### src/rtl/gray_code_burst_counter_if.sv
// Output stream of the gray-code burst counter: registered gray value with
// its valid/ready handshake and the wrap marker that travels with each element.
interface gray_code_burst_counter_if #(
    parameter int N = 4
);
    // Handshake: an element transfers on a rising clk edge where out_valid and
    // out_ready are both high. While out_valid is high and out_ready is low,
    // gray_value and wrap stay stable. out_ready is ignored while out_valid is low.
    logic [N-1:0] gray_value;
    logic         out_valid;
    logic         out_ready;
    logic         wrap;

    modport master (
        output gray_value,
        output out_valid,
        output wrap,
        input  out_ready
    );

    modport slave (
        input  gray_value,
        input  out_valid,
        input  wrap,
        output out_ready
    );
endinterface

### src/rtl/gray_code_burst_counter.sv
// Burst generator of consecutive gray codes (up or down) on a valid/ready stream.
// Optional GRAY_CNT_PARITY_EN adds parity_out and a sticky parity_err checker.
module gray_code_burst_counter #(
    parameter int N = 4
) (
    input  logic                            clk,
    input  logic                            rstn,
    input  logic                            start,
    input  logic [N-1:0]                    start_value,
    input  logic [N-1:0]                    count_len,
    input  logic                            up,
    gray_code_burst_counter_if.master       sif,
    output logic                            busy,
    output logic                            done,
    output logic [1:0]                      state_dbg
`ifdef GRAY_CNT_PARITY_EN
    ,
    output logic                            parity_out,
    output logic                            parity_err
`endif
);

    typedef enum logic [1:0] {
        IDLE = 2'd0,
        RUN  = 2'd1,
        DONE = 2'd2
    } state_e;

    localparam logic [N:0]   REM_ONE = {{N{1'b0}}, 1'b1};
    localparam logic [N-1:0] BIN_ONE = {{(N-1){1'b0}}, 1'b1};

    state_e       state_q, state_d;
    logic [N-1:0] bin_q, bin_d;
    logic [N-1:0] gray_q, gray_d;
    logic [N:0]   rem_q, rem_d;
    logic         dir_q, dir_d;
    logic         wrap_q, wrap_d;
    logic         accept;
    logic         step;

    function automatic logic [N-1:0] to_gray(input logic [N-1:0] b);
        return b ^ (b >> 1);
    endfunction

    assign accept = (state_q == RUN) && sif.out_ready;
    assign step   = accept && (rem_q != REM_ONE);

    always_ff @(posedge clk or negedge rstn) begin
        if (!rstn) begin
            state_q <= IDLE;
            bin_q   <= '0;
            gray_q  <= '0;
            rem_q   <= '0;
            dir_q   <= 1'b0;
            wrap_q  <= 1'b0;
        end else begin
            state_q <= state_d;
            bin_q   <= bin_d;
            gray_q  <= gray_d;
            rem_q   <= rem_d;
            dir_q   <= dir_d;
            wrap_q  <= wrap_d;
        end
    end

    always_comb begin
        state_d = state_q;
        bin_d   = bin_q;
        gray_d  = gray_q;
        rem_d   = rem_q;
        dir_d   = dir_q;
        wrap_d  = wrap_q;
        unique case (state_q)
            IDLE: begin
                if (start) begin
                    state_d = RUN;
                    bin_d   = start_value;
                    gray_d  = to_gray(start_value);
                    dir_d   = up;
                    // A zero length means a full 2^N burst, hence the extra rem bit.
                    rem_d   = (count_len == '0) ? {1'b1, {N{1'b0}}} : {1'b0, count_len};
                    wrap_d  = 1'b0;
                end
            end
            RUN: begin
                if (accept) begin
                    if (rem_q == REM_ONE) begin
                        state_d = DONE;
                        wrap_d  = 1'b0;
                    end else begin
                        bin_d  = dir_q ? (bin_q + BIN_ONE) : (bin_q - BIN_ONE);
                        gray_d = to_gray(bin_d);
                        rem_d  = rem_q - REM_ONE;
                        wrap_d = dir_q ? (&bin_q) : (~|bin_q);
                    end
                end
            end
            DONE: begin
                state_d = IDLE;
            end
            default: begin
                state_d = IDLE;
            end
        endcase
    end

    assign sif.gray_value = gray_q;
    assign sif.out_valid  = (state_q == RUN);
    assign sif.wrap       = wrap_q;
    assign busy           = (state_q == RUN);
    assign done           = (state_q == DONE);
    assign state_dbg      = state_q;

`ifdef GRAY_CNT_PARITY_EN
    logic parity_q, parity_d;
    logic perr_q, perr_d;

    // Every accepted step changes one gray bit, so parity must flip with it.
    always_comb begin
        parity_d = ^gray_d;
        perr_d   = perr_q | (step && (parity_d == parity_q));
    end

    always_ff @(posedge clk or negedge rstn) begin
        if (!rstn) begin
            parity_q <= 1'b0;
            perr_q   <= 1'b0;
        end else begin
            parity_q <= parity_d;
            perr_q   <= perr_d;
        end
    end

    assign parity_out = parity_q;
    assign parity_err = perr_q;

    parity_toggle_a: assert property (@(posedge clk) disable iff (!rstn)
        !(step && (parity_d == parity_q)));
`endif

endmodule

### src/flat_wrapper.sv
// flat-port wrapper written by rule: the top's interface ports become plain ports
module gray_code_burst_counter_flat 
#(
    parameter int N = 4
)
  (clk, rstn, start, start_value, count_len, up, busy, done, state_dbg, sif_gray_value, sif_out_valid, sif_wrap, sif_out_ready);
  gray_code_burst_counter_if #(.N(N)) sif_i ();
  input  logic clk;
  input  logic rstn;
  input  logic start;
  input  logic [N-1:0] start_value;
  input  logic [N-1:0] count_len;
  input  logic up;
  output logic busy;
  output logic done;
  output logic [1:0] state_dbg;
  output wire logic [$bits(sif_i.gray_value)-1:0] sif_gray_value;
  output wire logic [$bits(sif_i.out_valid)-1:0] sif_out_valid;
  output wire logic [$bits(sif_i.wrap)-1:0] sif_wrap;
  input wire logic [$bits(sif_i.out_ready)-1:0] sif_out_ready;
  assign sif_gray_value = sif_i.gray_value;
  assign sif_out_valid = sif_i.out_valid;
  assign sif_wrap = sif_i.wrap;
  assign sif_i.out_ready = sif_out_ready;
  gray_code_burst_counter #(.N(N)) u_core (.clk(clk), .rstn(rstn), .start(start), .start_value(start_value), .count_len(count_len), .up(up), .sif(sif_i), .busy(busy), .done(done), .state_dbg(state_dbg));
endmodule
### config.mk
export PLATFORM = asap7
export DESIGN_NAME = gray_code_burst_counter_flat
export DESIGN_NICKNAME = d
export VERILOG_FILES = /design/src/rtl/gray_code_burst_counter_if.sv /design/src/rtl/gray_code_burst_counter.sv /design/src/flat_wrapper.sv
export SDC_FILE = /design/constraint.sdc
export NUM_CORES = 1
export LEC_CHECK = 0
export BUFFER_PORTS_ARGS = -buffer_cell BUFx2_ASAP7_75t_R
export CORE_ASPECT_RATIO = 1.4
export CORE_MARGIN = 1.5
export CORE_UTILIZATION = 50
export CORNER = BC
export DETAILED_ROUTE_END_ITERATION = 10
export PLACE_DENSITY = 0.75
export SLEW_MARGIN = 20
export SYNTH_ARGS = -nofsm -noshare
export SYNTH_HDL_FRONTEND = slang
export SYNTH_SLANG_ARGS = --single-unit
export TNS_END_PERCENT = 10
### constraint.sdc
# times in ps, capacitances in fF
create_clock -name clk -period 200 [get_ports clk]
set_input_delay 10 -clock clk [delete_from_list [all_inputs] [get_ports clk]]
set_output_delay 10 -clock clk [all_outputs]
set_load 2 [all_outputs]
==> results.json <==
{
  "run_status": "finished clean",
  "peakVddDrop_v": 0.0145,
  "place.gp.congestion": 0.510,
  "fmax_mhz": 5140,
  "async_reset_ff_frac": 1.00,
  "vias_per_cell": 5.83,
  "critical_path_class": "flip-flop to flip-flop",
  "post-route-min-period_ps": 195,
  "area_growth_pct": 30.2,
  "initial_core_util": 0.522,
  "nNetsFinal": 183,
  "firstDrtPassIters": 3,
  "setup_viol": 0,
  "yosysWarnings": 1,
  "synth_top_cell_area_share": 0.377,
  "p_leak_nw": 10.5,
  "drv_slew": 0,
  "floorplan.rows": 24,
  "power_density_nw_per_um2": 49700,
  "hold_class": "input port to flip-flop",
  "syn_inst": 115,
  "h-tree-depth": 1,
  "diodes": 0,
  "first_global_vias": 1252,
  "cts_buffer_depth": 2,
  "worst_pin_slew_ps": 54.1,
  "drcViolationCount": 0,
  "syn_area_um2": 16.1,
  "cts_sinks": 16,
  "fp.dieH_um": 9.71,
  "drt_first_iter_violations": 6,
  "stdcell_area_um2": 20.9,
  "num_vias": 1254,
  "cts_root_buf": "BUFx2",
  "hold_violations": 0,
  "clkLatencyLatePin_ps": 32,
  "path_max_fanout": 3,
  "pin_count": 23,
  "relSlewSlack": 0.831,
  "yosys-top-cells-area": "DFFASRHQNx1 (38%), AO21x1 (8.2%), OA211x2 (5.1%)",
  "grt_start_max_net_pins": 17,
  "synth_ff_type": "DFFASRHQNx1",
  "drtAntennaViolNets": 0,
  "crit_arrival_ps": 214,
  "ys_seq_elements": 16,
  "crit_path_end_kind": "flip-flop",
  "wl_per_cell_um": 1.58,
  "place_area_um2": 20.2,
  "cts.clk_slew.worst_paths_ps": 19,
  "yosysSeqAreaShare": 0.377,
  "cts_tree": "done",
  "core_area_um2": 30.8,
  "hold_slack_ps": 1.44,
  "drt-total-wl_um": 340,
  "grt_pass1_wl_um": 554,
  "dieArea_um2": 75.7,
  "fin_crit_sh": 0.973,
  "synth.distinct_cells": 34,
  "drive_above_1_share": 0.443,
  "grt_remaining_overflow": 0,
  "syn_area_per_cell_um2": 0.140,
  "yosysTopAreaCell": "DFFASRHQNx1",
  "cap_violations": 0,
  "rsz0062_at_grt": "true",
  "track_usage": 0.0567,
  "critPathLaunchType": "flip-flop",
  "io_buffers": 22,
  "required_ps": 219,
  "fp.dieW_um": 7.79,
  "hpwl_um": 273,
  "cts_buffers": 3,
  "skew_ps": 2.11
}
-- logic make-up after synthesis --
kind of cell / count (synthesis) / share of synthesized area
DFF: 16 / 0.377
adders and majority gates: 1 / 0.0127
other: 1 / 0.00272
AOI/OAI and AO/OA: 37 / 0.258
buffers and inverters: 24 / 0.0916
xor gates and xnor gates: 8 / 0.0798
and+or+nand+nor: 28 / 0.178
-- through the flow --
stage                     setup TNS, ps  worst slack [ps]  cells  total power [mW]   util
after floorplan                   -3.97             -3.97    130             0.849      -
after global routing             -0.602            -0.602    215              1.08  0.680
after detailed placement              0              6.92    205             0.978  0.655
final                                 0              5.36    215              1.04  0.680
after global placement                0              8.54    205             0.971  0.655
after CTS                             0              4.19    213              1.04  0.674
-- cell usage in the layout, fill, tap and decap left out, drive strengths merged --
| cell | instances |
|---|---|
| BUF | 44 |
| INV | 17 |
| DFFASRHQN | 16 |
| TIEHI | 16 |
| AO21 | 15 |
| OA211 | 7 |
| NAND2 | 7 |
| AOI21 | 6 |
| OR3 | 6 |
| AND3 | 5 |
| NOR2 | 5 |
| XOR2 | 4 |
| XNOR2 | 4 |
| AO221 | 2 |
| AND2 | 1 |
| AND5 | 1 |
| AOI221 | 1 |
| AO22 | 1 |
| AND4 | 1 |
| OR5 | 1 |
| OR4 | 1 |
| OA22 | 1 |
| AO33 | 1 |
| AOI22 | 1 |
| OA21 | 1 |
| OAI22 | 1 |
| FA | 1 |
-- critical path, cell delays in order, from the launching register on --
cell,delay [ps]
DFFASRHQNx1,48
INVx2,9
FAx1,19
XNOR2x2,25
XNOR2x2,29
XOR2x2,20
OA211x2,23
AOI21x1,9
-- layer usage --
metal | up-vias | GRT usage | wire length, um
M1 | 484 | - | -
M2 | 688 | 0.108 | 107
M3 | 65 | 0.127 | 196
M4 | 17 | 0.0184 | 26
M5 | 0 | 0.0186 | 10
M6 | 0 | 0 | 0
M7 | - | 0 | 0
-- synth_stat cells, types with 2 or more instances --
cell type / count
DFFASRHQNx1: 16
AO21x1: 15
INVx1: 13
OA211x2: 7
AOI21x1: 6
NAND2x1: 6
AND3x1: 5
NOR2x1: 5
OR3x1: 4
XNOR2x2: 4
XOR2x2: 4
BUFx2: 3
BUFx3: 3
INVx2: 3
OR3x4: 2
-- power breakdown --
part / switching (mW) / total [mW] / leakage, nW / internal, mW
Clock: 0.0365 / 0.0570 / 0.130 / 0.0205
Sequential: 0.0546 / 0.259 / 1.85 / 0.205
Combinational: 0.347 / 0.725 / 8.53 / 0.379
-- worst paths after layout --
kind	slack [ps]	endpoint	cells past startpoint	from
setup / recovery	5	u_core.sif.gray_value[1]	7	u_core.bin_q[1]
hold / removal	1	u_core.dir_q	3	up
setup reg to reg	5	u_core.sif.gray_value[1]	7	u_core.bin_q[1]
hold reg to reg	40	u_core.sif.gray_value[1]	1	u_core.sif.gray_value[1]
max in group asynchronous	183	u_core.rem_q[4]	3	rstn
min in group asynchronous	5	u_core.dir_q	3	rstn
-- cell type report --
cell class	instances	area, um^2
flip-flops and latches	16	6.07
multi-input cells	74	8.50
repair buffers	41	3.18
well taps	48	1.40
clock buffers	3	0.219
inverters	17	0.875
fillers	192	9.86
tie cells	16	0.700
-- registers in the layout (all words and copies together), names as in the netlist --
signal,count
u_core.rem_q,5
u_core.sif.gray_value,4
u_core.bin_q,3
u_core.state_dbg,2
u_core.dir_q,1
u_core.sif.wrap,1
-- what timing repair did --
item	CTS	global route
setup endpoints to repair	0	2
endpoints found under the hold margin	20	1
hold buffers	5	1
setup buffers	0	1
resized for setup	0	1
Note: power is estimated with default switching activity, not from simulation.
